===== config.mk =====
export PLATFORM = asap7
export DESIGN_NAME = mesh_term_injector_flat
export DESIGN_NICKNAME = d
export VERILOG_FILES = /design/src/rtl/mesh_pkg.sv /design/src/rtl/mesh_term_injector_if.sv /design/src/rtl/mesh_inj_fifo.sv /design/src/rtl/mesh_term_injector.sv /design/src/flat_wrapper.sv
export SDC_FILE = /design/constraint.sdc
export NUM_CORES = 1
export LEC_CHECK = 0
export BUFFER_PORTS_ARGS = -buffer_cell BUFx2_ASAP7_75t_R
export CORE_MARGIN = 1
export CORE_UTILIZATION = 40
export CORNER = TC
export CTS_CLUSTER_SIZE = 14
export DETAILED_ROUTE_END_ITERATION = 6
export GPL_ROUTABILITY_DRIVEN = 0
export PLACE_DENSITY = 0.63
export SLEW_MARGIN = 20
export SYNTH_ARGS = -nofsm -noshare
export SYNTH_HDL_FRONTEND = slang
export SYNTH_SLANG_ARGS = --single-unit

===== constraint.sdc =====
# times in ps, capacitances in fF
create_clock -name clk_i -period 980 [get_ports clk_i]
set_clock_uncertainty 10 [all_clocks]
set_input_delay 49 -clock clk_i [delete_from_list [all_inputs] [get_ports clk_i]]
set_output_delay 49 -clock clk_i [all_outputs]
set_load 2 [all_outputs]

===== src/rtl/mesh_pkg.sv =====
// -----------------------------------------------------------------------------
// mesh_pkg
//  Shared definitions for the mesh terminal injector: packet field widths,
//  the broadcast code, the buffer-status FSM encoding, the destination
//  legality helper and the packet header builder.
// -----------------------------------------------------------------------------
package mesh_pkg;

  localparam int JUMP_W = 8;
  localparam int ROW_W  = 4;
  localparam int COL_W  = 4;
  localparam int MODE_W = 1;
  // Everything in front of the payload: nxt_jump, row, col, mode.
  localparam int HDR_W  = JUMP_W + ROW_W + COL_W + MODE_W;

  localparam logic [ROW_W+COL_W-1:0] BDCST_DEF = 8'hFF;

  typedef enum logic [1:0] {
    ST_EMPTY = 2'd0,
    ST_PART  = 2'd1,
    ST_FULL  = 2'd2
  } inj_state_e;

  typedef struct packed {
    logic [JUMP_W-1:0] jump;
    logic [ROW_W-1:0]  row;
    logic [COL_W-1:0]  col;
    logic              mode;
  } pkt_hdr_t;

  // Terminals sit on the ring around the mesh: rows 0 / rows+1 along the top
  // and bottom edges, columns 0 / columns+1 along the sides. The four corners
  // and every interior router coordinate have no terminal attached.
  function automatic logic is_legal_dest(
    input logic [ROW_W-1:0]       row,
    input logic [COL_W-1:0]       col,
    input int                     rows,
    input int                     columns,
    input logic [ROW_W+COL_W-1:0] bdcst = BDCST_DEF
  );
    int   r;
    int   c;
    logic on_row_edge;
    logic on_col_edge;
    r = int'(row);
    c = int'(col);
    on_row_edge = ((r == 0) || (r == rows + 1)) && (c >= 1) && (c <= columns);
    on_col_edge = ((c == 0) || (c == columns + 1)) && (r >= 1) && (r <= rows);
    return ({row, col} == bdcst) || on_row_edge || on_col_edge;
  endfunction

  // nxt_jump is left zero; the router fills it in.
  function automatic pkt_hdr_t build_hdr(
    input logic [ROW_W-1:0] row,
    input logic [COL_W-1:0] col,
    input logic             mode
  );
    pkt_hdr_t h;
    h.jump = '0;
    h.row  = row;
    h.col  = col;
    h.mode = mode;
    return h;
  endfunction

endpackage


===== src/rtl/mesh_term_injector_if.sv =====
// -----------------------------------------------------------------------------
// mesh_term_injector_if
//  Bundles the host request channel (valid/ready + destination/mode/payload)
//  and the router-facing FWFT channel (pndng/data/popin).
//  master : the agent side (host drives requests, router drives popin)
//  slave  : the injector
// -----------------------------------------------------------------------------
interface mesh_term_injector_if #(
  parameter int PAKG_SIZE = 32
);
  logic                 req_valid;
  logic                 req_ready;
  logic [3:0]           req_row;
  logic [3:0]           req_col;
  logic                 req_mode;
  logic [PAKG_SIZE-18:0] req_pyld;

  logic                 pndng;
  logic [PAKG_SIZE-1:0] data;
  logic                 popin;

  modport master (
    output req_valid, req_row, req_col, req_mode, req_pyld, popin,
    input  req_ready, pndng, data
  );

  modport slave (
    input  req_valid, req_row, req_col, req_mode, req_pyld, popin,
    output req_ready, pndng, data
  );
endinterface


===== src/rtl/mesh_inj_fifo.sv =====
// -----------------------------------------------------------------------------
// mesh_inj_fifo
//  First-word-fall-through synchronous FIFO. The head entry is visible on
//  dout_o combinationally from storage; a push becomes visible through
//  count/empty one cycle later (no empty bypass).
//  Ports:
//    clk_i, rst_i (async, active-low)
//    push_i/din_i : write request (ignored when full)
//    pop_i        : remove head (ignored when empty)
//    dout_o       : entry at read pointer
//    full_o, empty_o, count_o : occupancy from the registered count
// -----------------------------------------------------------------------------
module mesh_inj_fifo #(
  parameter  int WIDTH = 32,
  parameter  int DEPTH = 16,
  localparam int AW    = $clog2(DEPTH),
  localparam int CW    = AW + 1
) (
  input  logic             clk_i,
  input  logic             rst_i,
  input  logic             push_i,
  input  logic [WIDTH-1:0] din_i,
  input  logic             pop_i,
  output logic [WIDTH-1:0] dout_o,
  output logic             full_o,
  output logic             empty_o,
  output logic [CW-1:0]    count_o
);

  logic [WIDTH-1:0] mem_q [DEPTH];
  logic [WIDTH-1:0] mem_d [DEPTH];
  logic [AW-1:0]    wr_ptr_q, wr_ptr_d;
  logic [AW-1:0]    rd_ptr_q, rd_ptr_d;
  logic [CW-1:0]    count_q, count_d;
  logic             do_push;
  logic             do_pop;

  assign full_o  = (count_q == CW'(DEPTH));
  assign empty_o = (count_q == '0);
  assign count_o = count_q;
  assign dout_o  = mem_q[rd_ptr_q];

  assign do_push = push_i && !full_o;
  assign do_pop  = pop_i && !empty_o;

  always_comb begin
    mem_d    = mem_q;
    wr_ptr_d = wr_ptr_q;
    rd_ptr_d = rd_ptr_q;
    count_d  = count_q;
    if (do_push) begin
      mem_d[wr_ptr_q] = din_i;
      wr_ptr_d        = wr_ptr_q + 1'b1;  // DEPTH is a power of two: natural wrap
    end
    if (do_pop) begin
      rd_ptr_d = rd_ptr_q + 1'b1;
    end
    case ({do_push, do_pop})
      2'b10:   count_d = count_q + 1'b1;
      2'b01:   count_d = count_q - 1'b1;
      default: count_d = count_q;
    endcase
  end

  // Storage is cleared on reset so data_o reads zero straight out of reset.
  always_ff @(posedge clk_i or negedge rst_i) begin
    if (!rst_i) begin
      for (int i = 0; i < DEPTH; i++) begin
        mem_q[i] <= '0;
      end
      wr_ptr_q <= '0;
      rd_ptr_q <= '0;
      count_q  <= '0;
    end else begin
      mem_q    <= mem_d;
      wr_ptr_q <= wr_ptr_d;
      rd_ptr_q <= rd_ptr_d;
      count_q  <= count_d;
    end
  end

endmodule


===== src/rtl/mesh_term_injector.sv =====
// -----------------------------------------------------------------------------
// mesh_term_injector
//  Terminal-side injection stage in front of one mesh router input port.
//  Host requests are legality-checked, formatted into router packets and
//  buffered in an FWFT FIFO whose head drives the router's pndng/data pair.
//  Ports:
//    clk_i, rst_i (async, active-low)
//    bus        : slave side of mesh_term_injector_if (request + router channel)
//    err_o      : sticky, set once an illegal destination has been rejected
//    inj_cnt_o  : packets written into the buffer (wraps)
//    rej_cnt_o  : requests rejected as illegal (wraps)
// -----------------------------------------------------------------------------
module mesh_term_injector
  import mesh_pkg::*;
#(
  parameter int         ROWS       = 4,
  parameter int         COLUMNS    = 4,
  parameter int         PAKG_SIZE  = 32,
  parameter int         FIFO_DEPTH = 16,
  parameter logic [7:0] BDCST      = 8'hFF
) (
  input  logic                 clk_i,
  input  logic                 rst_i,
  mesh_term_injector_if.slave  bus,
  output logic                 err_o,
  output logic [15:0]          inj_cnt_o,
  output logic [15:0]          rej_cnt_o
);

  localparam int CNT_W = $clog2(FIFO_DEPTH) + 1;

  inj_state_e           state_q, state_d;
  logic [15:0]          inj_cnt_q, inj_cnt_d;
  logic [15:0]          rej_cnt_q, rej_cnt_d;
  logic                 err_q, err_d;

  logic                 legal;
  logic                 handshake;
  logic                 push;
  logic                 pop;
  logic                 ready;
  pkt_hdr_t             hdr;
  logic [PAKG_SIZE-1:0] pkt;

  logic                 fifo_full;
  logic                 fifo_empty;
  logic [CNT_W-1:0]     fifo_count;

  assign legal     = is_legal_dest(bus.req_row, bus.req_col, ROWS, COLUMNS, BDCST);
  assign handshake = bus.req_valid && ready;
  assign push      = handshake && legal;
  assign pop       = bus.popin && !fifo_empty;

  assign hdr = build_hdr(bus.req_row, bus.req_col, bus.req_mode);
  assign pkt = {hdr, bus.req_pyld};

  mesh_inj_fifo #(
    .WIDTH (PAKG_SIZE),
    .DEPTH (FIFO_DEPTH)
  ) u_fifo (
    .clk_i   (clk_i),
    .rst_i   (rst_i),
    .push_i  (push),
    .din_i   (pkt),
    .pop_i   (bus.popin),
    .dout_o  (bus.data),
    .full_o  (fifo_full),
    .empty_o (fifo_empty),
    .count_o (fifo_count)
  );

  assign bus.pndng   = !fifo_empty;
  assign bus.req_ready = ready;
  assign err_o       = err_q;
  assign inj_cnt_o   = inj_cnt_q;
  assign rej_cnt_o   = rej_cnt_q;

  // ---------------- status FSM: state register ----------------
  always_ff @(posedge clk_i or negedge rst_i) begin
    if (!rst_i) begin
      state_q <= ST_EMPTY;
    end else begin
      state_q <= state_d;
    end
  end

  // ---------------- status FSM: next state ----------------
  // Transitions look at the registered count plus this cycle's push/pop,
  // so FULL/EMPTY are entered on the same edge the count reaches the bound.
  always_comb begin
    state_d = state_q;
    case (state_q)
      ST_EMPTY: begin
        if (push) state_d = ST_PART;
      end
      ST_PART: begin
        if (push && !pop && (fifo_count == CNT_W'(FIFO_DEPTH - 1))) begin
          state_d = ST_FULL;
        end else if (pop && !push && (fifo_count == CNT_W'(1))) begin
          state_d = ST_EMPTY;
        end
      end
      ST_FULL: begin
        if (pop) state_d = ST_PART;
      end
      default: state_d = ST_EMPTY;
    endcase
  end

  // ---------------- status FSM: outputs ----------------
  // Ready is held low through reset; otherwise it drops only when the buffer
  // is full (both the FSM and the FIFO's own count agree on that).
  always_comb begin
    ready = 1'b0;
    if (rst_i && (state_q != ST_FULL) && !fifo_full) begin
      ready = 1'b1;
    end
  end

  // ---------------- counters and sticky error ----------------
  always_comb begin
    inj_cnt_d = inj_cnt_q;
    rej_cnt_d = rej_cnt_q;
    err_d     = err_q;
    if (push) begin
      inj_cnt_d = inj_cnt_q + 16'd1;
    end
    if (handshake && !legal) begin
      rej_cnt_d = rej_cnt_q + 16'd1;
      err_d     = 1'b1;
    end
  end

  always_ff @(posedge clk_i or negedge rst_i) begin
    if (!rst_i) begin
      inj_cnt_q <= '0;
      rej_cnt_q <= '0;
      err_q     <= 1'b0;
    end else begin
      inj_cnt_q <= inj_cnt_d;
      rej_cnt_q <= rej_cnt_d;
      err_q     <= err_d;
    end
  end

endmodule


===== src/flat_wrapper.sv =====
// flat-port wrapper written by rule: the top's interface ports become plain ports
module mesh_term_injector_flat import mesh_pkg::*;
#(
  parameter int         ROWS       = 4,
  parameter int         COLUMNS    = 4,
  parameter int         PAKG_SIZE  = 32,
  parameter int         FIFO_DEPTH = 16,
  parameter logic [7:0] BDCST      = 8'hFF
)
  (clk_i, rst_i, err_o, inj_cnt_o, rej_cnt_o, bus_req_valid, bus_req_row, bus_req_col, bus_req_mode, bus_req_pyld, bus_popin, bus_req_ready, bus_pndng, bus_data);
  mesh_term_injector_if #(.PAKG_SIZE(PAKG_SIZE)) bus_i ();
  input  logic clk_i;
  input  logic rst_i;
  output logic err_o;
  output logic [15:0] inj_cnt_o;
  output logic [15:0] rej_cnt_o;
  input wire logic [$bits(bus_i.req_valid)-1:0] bus_req_valid;
  input wire logic [$bits(bus_i.req_row)-1:0] bus_req_row;
  input wire logic [$bits(bus_i.req_col)-1:0] bus_req_col;
  input wire logic [$bits(bus_i.req_mode)-1:0] bus_req_mode;
  input wire logic [$bits(bus_i.req_pyld)-1:0] bus_req_pyld;
  input wire logic [$bits(bus_i.popin)-1:0] bus_popin;
  output wire logic [$bits(bus_i.req_ready)-1:0] bus_req_ready;
  output wire logic [$bits(bus_i.pndng)-1:0] bus_pndng;
  output wire logic [$bits(bus_i.data)-1:0] bus_data;
  assign bus_i.req_valid = bus_req_valid;
  assign bus_i.req_row = bus_req_row;
  assign bus_i.req_col = bus_req_col;
  assign bus_i.req_mode = bus_req_mode;
  assign bus_i.req_pyld = bus_req_pyld;
  assign bus_i.popin = bus_popin;
  assign bus_req_ready = bus_i.req_ready;
  assign bus_pndng = bus_i.pndng;
  assign bus_data = bus_i.data;
  mesh_term_injector #(.ROWS(ROWS), .COLUMNS(COLUMNS), .PAKG_SIZE(PAKG_SIZE), .FIFO_DEPTH(FIFO_DEPTH), .BDCST(BDCST)) u_core (.clk_i(clk_i), .rst_i(rst_i), .bus(bus_i), .err_o(err_o), .inj_cnt_o(inj_cnt_o), .rej_cnt_o(rej_cnt_o));
endmodule

==> flow_summary.toml, run 1 <==
[run_status]
run_status = "completed"

[timing]
layout_min_cycle_time_ps = 663.4
fin_crit_sh = 0.6769
finalSetupViolCount = 0
drv_slew = 0
rsz0062_at_grt = "no"
final-hold-violation-count = 0
slew_headroom = 0.1217
fin_setup_tns_ps = 0
setup_slack_ps = 316.6
worst_pin_slew_ps = 281.0
clock.fmax_mhz = 1507

[pwr]
peakVddDrop_v = 0.002430
p_switching_uw = 632.0
cell_internal_pwr_uw = 1127
p_seq_frac = 0.339
p_per_area_nw_per_um2 = 4776
leakage_uw = 0.2856
clockPowerShare = 0.254
p_comb_frac = 0.408
sw_frac_of_total = 0.3593

[floorplan]
ios = 95
core-area_um2 = 825.3
rows = 106
die-width_um = 30.90
start_util = 0.4049
die_area_um2 = 954.9
die_h_um = 30.90

[logic_synthesis]
netlist_instances = 2348
ys_seq_elements = 432
synthTopCellsByArea = "DFFASRHQNx1 (49%), NAND2x1 (8.9%), AO21x1 (7.3%), OA21x2 (5.6%), OA211x2 (5.4%)"
synth_cell_types = 34
synth_top_area_frac = 0.4901
synth_ff_type = "DFFASRHQNx1"
syn-cell-area_um2 = 334.1
ys_seq_area_frac = 0.4901
synth_area_per_cell_um2 = 0.1423
yosysMostFrequentCell = "DFFASRHQNx1"
synth_common_cells = "DFFASRHQNx1 (432), NAND2x1 (340), AO21x1 (277)"
synth_area_leader_cell = "DFFASRHQNx1"
ys_warn_count = 1
async_reset_ff_frac = 1.000

[routing]
wl_m2_mm = 2.990
ant_nets = 0
wl_m4_um = 765
wl_per_cell_um = 2.514
firstDrtPassIters = 4
via_per_inst = 7.541
top_layer = "M5"
drt-initial-drc-count = 562
drc_errors = 0
num_vias = 22850
wirelength_mm = 7.616
wl_m3_mm = 3.754

[grt]
grt_first_pass_wirelength_mm = 11.60
grt-ovfl-total = 0
grt_max_degree = 202
grt_pass1_vias = 20570
grt_use_total = 0.09461

[final_layout]
n_fill_cell = 4096
area_growth_pct = 10.22
register_area_um2 = 163.8
layout.nets = 2789
multiInputGateArea_um2 = 144.9
final_layout_size_suffix_gt1_frac = 0.2399
diodes = 0

[setup_path]
r2r_start = "u_core.u_fifo.count_o[0]$_DFFE_PN0P_"
reg2reg_to = "u_core.u_fifo.mem_q[13]$_DFFE_PN0P_"
r2r_setup_slack_ps = 451
startpoint_type = "flip-flop"
critical_path_class = "reg2out"
worst_ep_required_time_ps = 921
ff2ff_path_depth = 6
setup.worst_path.end_class = "output pin"
path_max_fanout = 201
cp.arrival_ps = 604

[flow_run]
maxCapViolations = 0

[clock_network]
cts.clk_slew.worst_paths_ps = 13
clock_path_buffers = 3
clock_sinks = 432
cts_buffers = 37
htreeDepth = 2
cts_tree = "built"
clkLatencyLatePin_ps = 96
cts_resized = 0
root_buffer = "BUFx8"

[min_path]
hold_class = "in2async"

[placed_design]
dp_slack_ps = 436.2
hpwl_mm = 4.351
numPortBuffers = 86
metal layers:
| layer | track usage | up-vias |
|---|---|---|
| M3 | 0.1946 | 1381 |
| M4 | 0.01778 | 84 |
| M1 | - | 8062 |
| M5 | 0.01191 | 0 |
| M6 | 0 | 0 |
| M2 | 0.2377 | 13320 |
| M7 | 0 | - |
how the worst max path moves through the flow:
stage,start,endpoint,slack (ps)
floorplan,u_core.u_fifo.count_o[1]$_DFFE_PN0P_,u_core.rej_cnt_o[13]$_DFFE_PN0P_,627
global placement,bus_req_row[2],u_core.u_fifo.mem_q[375]$_DFFE_PN0P_,442
detailed placement,bus_req_row[2],u_core.u_fifo.mem_q[375]$_DFFE_PN0P_,436
CTS,u_core.u_fifo.rd_ptr_q[0]$_DFFE_PN0P_,bus_data[20],344
global route,u_core.u_fifo.rd_ptr_q[0]$_DFFE_PN0P_,bus_data[19],318
finish,u_core.u_fifo.rd_ptr_q[0]$_DFFE_PN0P_,bus_data[20],317
power by group through the flow:
stage          Combinational [µW]  Sequential (µW)  Clock (µW)
2_1_floorplan                 605              593           0
3_3_place_gp                  713              603           0
3_5_place_dp                  716              604           0
4_1_cts                       719              595         450
5_1_grt                       754              599         466
6_report                      717              596         446
state kept, by name, summed over array words and instances (netlist names):
register                count
u_core.err_o                1
u_core.u_fifo.count_o       5
u_core.u_fifo.mem_q       384
u_core.u_fifo.wr_ptr_q      4
u_core.u_fifo.rd_ptr_q      4
u_core.state_q              2
u_core.rej_cnt_o           16
u_core.inj_cnt_o           16
placed cells by master (no fill, tap or decap), types with 29 or more instances in the layout:
master | synthesis | layout
XNOR2x2 | 36 | 36
AO21x1 | 277 | 277
BUFx2 | 154 | 109
OA21x2 | 184 | 184
AND3x1 | 42 | 42
NAND2x1 | 340 | 340
AND2x2 | 62 | 62
NOR2x1 | 190 | 190
OR2x2 | 31 | 31
OAI21x1 | 59 | 59
TIEHIx1 | 1 | 432
INVx1 | 204 | 201
OR3x1 | 77 | 77
BUFx3 | 40 | 29
OA211x2 | 155 | 155
DFFASRHQNx1 | 432 | 432
BUFx16f | 0 | 32
area by class of cell:
type	count	area share
sequential	432	0.4447
clock buffer	37	0.03025
inverter	204	0.02435
timing repair buffer	143	0.03084
clock inverter	5	0.003128
tap	266	0.02106
multi-input combinational	1503	0.3934
tie	440	0.05226
through the flow:
step	util	hold WS (ps)	instances	cell area, µm²	power, µW
final	0.4462	6.239	3030	368.3	1759
after global placement	0.4292	45.87	2964	354.2	1316
after floorplan	-	17.84	2786	353.3	1198
after global routing	0.4462	4.323	3030	368.3	1819
after detailed placement	0.4292	45.86	2964	354.2	1320
after CTS	0.4462	2.771	3030	368.3	1765
cells by family (layout without fill, tap and decap cells):
kind of cell / count (synthesis) / after routing / synth area share
buffers and inverters: 411 / 389 / 0.07601
other: 2 / 440 / 0.0002618
and+or+nand+nor: 783 / 783 / 0.2081
AOI/OAI and AO/OA: 680 / 680 / 0.2063
DFF: 432 / 432 / 0.4901
xor gates and xnor gates: 40 / 40 / 0.01924
timing repair:
| action | CTS | global route |
|---|---|---|
| hold endpoints to repair | 281 | 0 |
| hold buffers | 24 | 0 |
| setup buffers | 0 | 0 |
worst max-delay path: stages, from the launching register on:
cell and delay, ps:
DFFASRHQNx1 67, BUFx10 70, BUFx3 89, OA211x2 94
OA21x2 26, AO21x1 23, AO21x1 30, BUFx2 28
Note: power is estimated with default switching activity, not from simulation.
==> inputs of run 2 (changes only) <==
- ABC_AREA: unset -> 1
- PLACE_DENSITY: 0.63 -> 0.65
- clock period: 980 -> 610 ps (I/O delays scaled with it)
==> flow_summary.toml, run 2 <==
[timing]
layout_min_cycle_time_ps = 534.7
finalSetupViolCount = 0
fin_crit_sh = 0.8766
worst_pin_slew_ps = 322.9
clock.fmax_mhz = 1870
slew_headroom = -0.008974
rsz0062_at_grt = "no"
drv_slew = 9
fin_setup_tns_ps = 0
final-hold-violation-count = 0

[routing]
ant_nets = 0
drt-initial-drc-count = 552
wirelength_mm = 8.527
drc_errors = 0
via_per_inst = 7.822
firstDrtPassIters = 4
wl_per_cell_um = 2.620
num_vias = 25460

[logic_synthesis]
synth_top_area_frac = 0.4218
synth_cell_types = 40
synthTopCellsByArea = "DFFASRHQNx1 (42%), NAND3x1 (15%), AO21x1 (14%), NAND2x1 (9.3%), BUFx2 (3.5%)"
synth_ff_type = "DFFASRHQNx1"
synth_area_leader_cell = "DFFASRHQNx1"
async_reset_ff_frac = 1.000
synth_common_cells = "AO21x1 (600), DFFASRHQNx1 (432), NAND2x1 (411)"
ys_seq_area_frac = 0.4218
netlist_instances = 2600
ys_seq_elements = 432
synth_area_per_cell_um2 = 0.1493
syn-cell-area_um2 = 388.2
ys_warn_count = 1
yosysMostFrequentCell = "AO21x1"

[min_path]
hold_path_end = "u_core.u_fifo.mem_q[427]$_DFFE_PN0P_"
hold_class = "in2reg"
hold_start = "bus_req_pyld[11]"
holdPathStages = 3

[run_status]
violations = "slew limit"
run_status = "complete, but fails checks"

[setup_path]
critical_path_buf_inv_count = 3
reg2reg_to = "u_core.u_fifo.mem_q[119]$_DFFE_PN0P_"
crit_family = "buffers and inverters"
critical_path_class = "reg2out"
critPathMaxStageDelay_ps = 84
ff2ff_path_depth = 8
cp.arrival_ps = 494
worst_ep_required_time_ps = 570
setup.worst_path.end_class = "output pin"
r2r_setup_slack_ps = 132
slowest_stage = "DFFASRHQNx1"
path_max_fanout = 40
cp_cell_sequence = "NOR2x1 -> INVx2 -> BUFx6f -> OA22x2 -> AO21x1 -> AND3x1 -> AOI21x1 -> BUFx2"
startpoint_type = "flip-flop"
r2r_start = "u_core.u_fifo.count_o[1]$_DFFE_PN0P_"

[pwr]
cell_internal_pwr_uw = 1912
leakage_uw = 0.3098
p_per_area_nw_per_um2 = 7950
sw_frac_of_total = 0.4254
peakVddDrop_v = 0.005030
p_seq_frac = 0.286
p_comb_frac = 0.505
p_switching_uw = 1416
clockPowerShare = 0.209
power.total_uw = 3329

[grt]
grt_use_total = 0.09174
grtUsagem2 = 0.2230
grt_first_pass_wirelength_mm = 13.07
grt_pass1_vias = 22580
grt_max_degree = 109
grt-ovfl-total = 0
m4_usage = 0.01951
top_usage_layer = "M2"
m3_usage = 0.1929

[floorplan]
die_h_um = 33.15
die-width_um = 33.15
ios = 95
start_util = 0.4020
rows = 115
core-area_um2 = 965.8
die_area_um2 = 1099

[final_layout]
final_layout_size_suffix_gt1_frac = 0.1439
diodes = 0
most-common-layout-cells = "AO21x1 (600), DFFASRHQNx1 (432), TIEHIx1 (432)"
layout.nets = 2995
area_growth_pct = 7.860
final_common_cell = "AO21x1"
top_register = "u_core.u_fifo.mem_q"
largest_register_ffs = 384

[clock_network]
clkLatencyLatePin_ps = 91
clock_path_buffers = 3
clock_sinks = 432
htreeDepth = 2
cts_tree = "built"
cts_buffers = 36
cts_resized = 0
root_buffer = "BUFx8"
cts.clk_slew.worst_paths_ps = 14

[placed_design]
hpwl_mm = 4.926
numPortBuffers = 86

[flow_run]
maxCapViolations = 0
[run 2: how the worst max path moves through the flow]
stage | from | to | slack, ps | cells after the start
floorplan | u_core.u_fifo.count_o[1]$_DFFE_PN0P_ | u_core.u_fifo.mem_q[13]$_DFFE_PN0P_ | 246 | 9
detailed placement | bus_req_col[1] | u_core.u_fifo.mem_q[464]$_DFFE_PN0P_ | 125 | 10
finish | u_core.u_fifo.rd_ptr_q[0]$_DFFE_PN0P_ | bus_data[6] | 75 | 8
CTS | u_core.u_fifo.rd_ptr_q[0]$_DFFE_PN0P_ | bus_data[13] | 75 | 8
global route | u_core.u_fifo.rd_ptr_q[0]$_DFFE_PN0P_ | bus_data[6] | 57 | 8
global placement | bus_req_col[1] | u_core.u_fifo.mem_q[464]$_DFFE_PN0P_ | 127 | 10
[run 2: worst min-delay path, cell delays in order]
cell,delay [ps]
BUFx2,42
NAND3x1,31
NAND2x1,10
[run 2: repair_timing]
item	4_1_cts	5_1_grt
hold endpoints to repair	226	1
endpoints found under the setup margin	0	0
hold buffers	26	1
setup buffers	0	0
[run 2: area by class of cell]
cell class              instances  area, µm²
clock buffers                  38      11.31
fillers                      4600      547.0
inverters                      85      3.805
multi-input cells            1787      195.4
flip-flops and latches        432      163.8
well taps                     288      8.398
tie cells                     440      19.25
repair buffers                185      16.80
[run 2: metal layers]
| metal | vias to the layer above | routed length [µm] |
|---|---|---|
| M6 | 0 | 0 |
| M2 | 14880 | 3259 |
| M5 | 0 | 124 |
| M1 | 9147 | - |
| M7 | - | 0 |
| M4 | 101 | 826 |
| M3 | 1329 | 4316 |
[run 2: stage by stage]
stage	std cells	worst slack (ps)	instance area [µm²]	utilization	hold WS [ps]
6_report	3255	75.28	418.7	0.4336	6.776
5_1_grt	3255	57.10	418.7	0.4336	3.684
4_1_cts	3254	75.23	418.7	0.4335	0.3010
3_5_place_dp	3190	124.8	405.5	0.4198	32.89
3_3_place_gp	3190	126.9	405.5	0.4198	33.16
2_1_floorplan	3038	245.8	407.4	-	-0.6627
[run 2: cells by family after synthesis]
logic type,after synthesis,share of synthesized area
buf+inv,379,0.07459
compound gates,852,0.2142
flops,432,0.4218
other cells,2,0.0002253
simple gates,905,0.2767
xor+xnor,30,0.01239
[run 2: power groups by stage]
| stage | Clock [µW] | Sequential (µW) | Combinational (µW) |
|---|---|---|---|
| floorplan | 0 | 957 | 1410 |
| global placement | 0 | 966 | 1680 |
| detailed placement | 0 | 968 | 1680 |
| CTS | 704 | 952 | 1690 |
| global route | 729 | 957 | 1760 |
| finish | 696 | 951 | 1680 |
==> inputs of run 3 (changes only) <==
- BUFFER_PORTS_ARGS: -buffer_cell BUFx2_ASAP7_75t_R -> -buffer_cell BUFx3_ASAP7_75t_R
- CORE_ASPECT_RATIO: unset -> 1.4
==> flow_summary.toml, run 3 (synthesized netlist as in run 2, its figures left out) <==
[clock_network]
clock_sinks = 432
cts_buffers = 36
cts_setup_buffers = 0
htreeDepth = 2
root_buffer = "BUFx8"
hold_buffers = 61
cts_tree = "built"
clkLatencyLatePin_ps = 96
clock_path_buffers = 3
cts.clk_slew.worst_paths_ps = 13

[pwr]
leakage_uw = 0.3136
p_comb_frac = 0.509
peakVddDrop_v = 0.004677
p_seq_frac = 0.280
p_switching_uw = 1451
power.total_uw = 3415
p_per_area_nw_per_um2 = 8064
clockPowerShare = 0.211
sw_frac_of_total = 0.4248
cell_internal_pwr_uw = 1964

[routing]
num_vias = 25660
drc_errors = 0
drt-initial-drc-count = 574
via_per_inst = 7.721
wirelength_mm = 8.796
ant_nets = 0
wl_per_cell_um = 2.647
wl_m2_mm = 3.230
wl_m3_mm = 4.647
wl_m4_um = 771
firstDrtPassIters = 6

[min_path]
hold_class = "in2reg"
hold_start = "bus_req_col[2]"
hold_path_end = "u_core.u_fifo.mem_q[370]$_DFFE_PN0P_"
holdPathStages = 4

[floorplan]
rows = 136
die_area_um2 = 1101
die-width_um = 28.33
die_h_um = 38.86
start_util = 0.4020
core-area_um2 = 965.7
ios = 95

[final_layout]
most-common-layout-cells = "AO21x1 (600), DFFASRHQNx1 (432), TIEHIx1 (432)"
area_growth_pct = 9.085
largest_register_ffs = 384
final_layout_size_suffix_gt1_frac = 0.1482
top_register = "u_core.u_fifo.mem_q"
layout.nets = 3008
diodes = 0
final_common_cell = "AO21x1"

[timing]
drv_slew = 0
slew_headroom = 0.1723
fin_crit_sh = 0.9185
worst_pin_slew_ps = 264.9
layout_min_cycle_time_ps = 560.3
finalSetupViolCount = 0
fin_setup_tns_ps = 0
rsz0062_at_grt = "no"
setup_slack_ps = 49.74
final-hold-violation-count = 0
clock.fmax_mhz = 1785

[setup_path]
r2r_start = "u_core.u_fifo.count_o[1]$_DFFE_PN0P_"
cp.arrival_ps = 520
path_max_fanout = 97
ff2ff_path_depth = 8
reg2reg_to = "u_core.u_fifo.mem_q[101]$_DFFE_PN0P_"
startpoint_type = "flip-flop"
setup.worst_path.end_class = "output pin"
worst_ep_required_time_ps = 570
critical_path_class = "reg2out"
r2r_setup_slack_ps = 111

[placed_design]
numPortBuffers = 86
hpwl_mm = 4.987
dp_slack_ps = 108.6

[run_status]
run_status = "completed"

[grt]
grt-ovfl-total = 0
grt_pass1_vias = 23070
grt_first_pass_wirelength_mm = 13.35
grt_use_total = 0.09459
grt_max_degree = 151

[flow_run]
maxCapViolations = 0
-- run 3: cell count changes in the layout (fill, tap and decap cells not counted), moves of 2 or more --
cell	delta
BUFx10	+2
BUFx6f	-8
BUFx3	+68
BUFx24	+2
BUFx2	-52
-- run 3: cell type report --
| cell class | instances | area [µm²] |
|---|---|---|
| Inverter | 85 | 3.805 |
| Multi-Input combinational cell | 1787 | 195.4 |
| Clock inverter | 1 | 0.3791 |
| Fill cell | 4621 | 542.2 |
| Timing Repair Buffer | 198 | 19.30 |
| Sequential cell | 432 | 163.8 |
| Tap cell | 341 | 9.944 |
| Tie cell | 440 | 19.25 |
| Clock buffer | 39 | 11.63 |
-- run 3: per-stage QoR --
step | hold WS (ps) | utilization | area, µm² | cells
6_report | 9.054 | 0.4385 | 423.5 | 3323
5_1_grt | 2.977 | 0.4385 | 423.5 | 3323
4_1_cts | 1.192 | 0.4376 | 422.6 | 3321
3_5_place_dp | 26.89 | 0.4205 | 406.1 | 3220
3_3_place_gp | 26.58 | 0.4205 | 406.1 | 3220
2_1_floorplan | -0.6627 | - | 407.4 | 3038
-- run 3: worst max-delay path by stage --
stage                                                     start                                   end  cells past startpoint
after floorplan            u_core.u_fifo.count_o[1]$_DFFE_PN0P_   u_core.u_fifo.mem_q[13]$_DFFE_PN0P_                      9
after global placement                           bus_req_col[2]  u_core.u_fifo.mem_q[503]$_DFFE_PN0P_                     10
after detailed placement                         bus_req_col[2]  u_core.u_fifo.mem_q[402]$_DFFE_PN0P_                     10
after CTS                 u_core.u_fifo.rd_ptr_q[1]$_DFFE_PN0P_                          bus_data[16]                      9
after global routing      u_core.u_fifo.rd_ptr_q[1]$_DFFE_PN0P_                          bus_data[16]                      9
final                     u_core.u_fifo.rd_ptr_q[1]$_DFFE_PN0P_                          bus_data[16]                      9
-- run 3: power by group through the flow --
stage / logic (µW) / registers [µW] / clock network [µW]
after floorplan: 1410 / 957 / 0
after global placement: 1700 / 971 / 0
after detailed placement: 1710 / 972 / 0
after CTS: 1720 / 956 / 727
after global routing: 1810 / 962 / 751
final: 1740 / 956 / 721
-- run 3: routing by layer --
layer	vias up	part of all wire	global-route usage
M7	-	0	0
M5	0	0.017	0.01254
M2	15000	0.37	0.2225
M1	9175	-	-
M4	110	0.088	0.01560
M3	1374	0.53	0.2076
M6	0	0	0
-- run 3: critical path, stage by stage, from the launching register on --
cell,delay [ps]
DFFASRHQNx1,109
BUFx6f,44
INVx3,15
BUFx10,47
AO21x1,38
AO21x1,22
OA211x2,35
AO21x1,24
OAI21x1,22
BUFx3,26
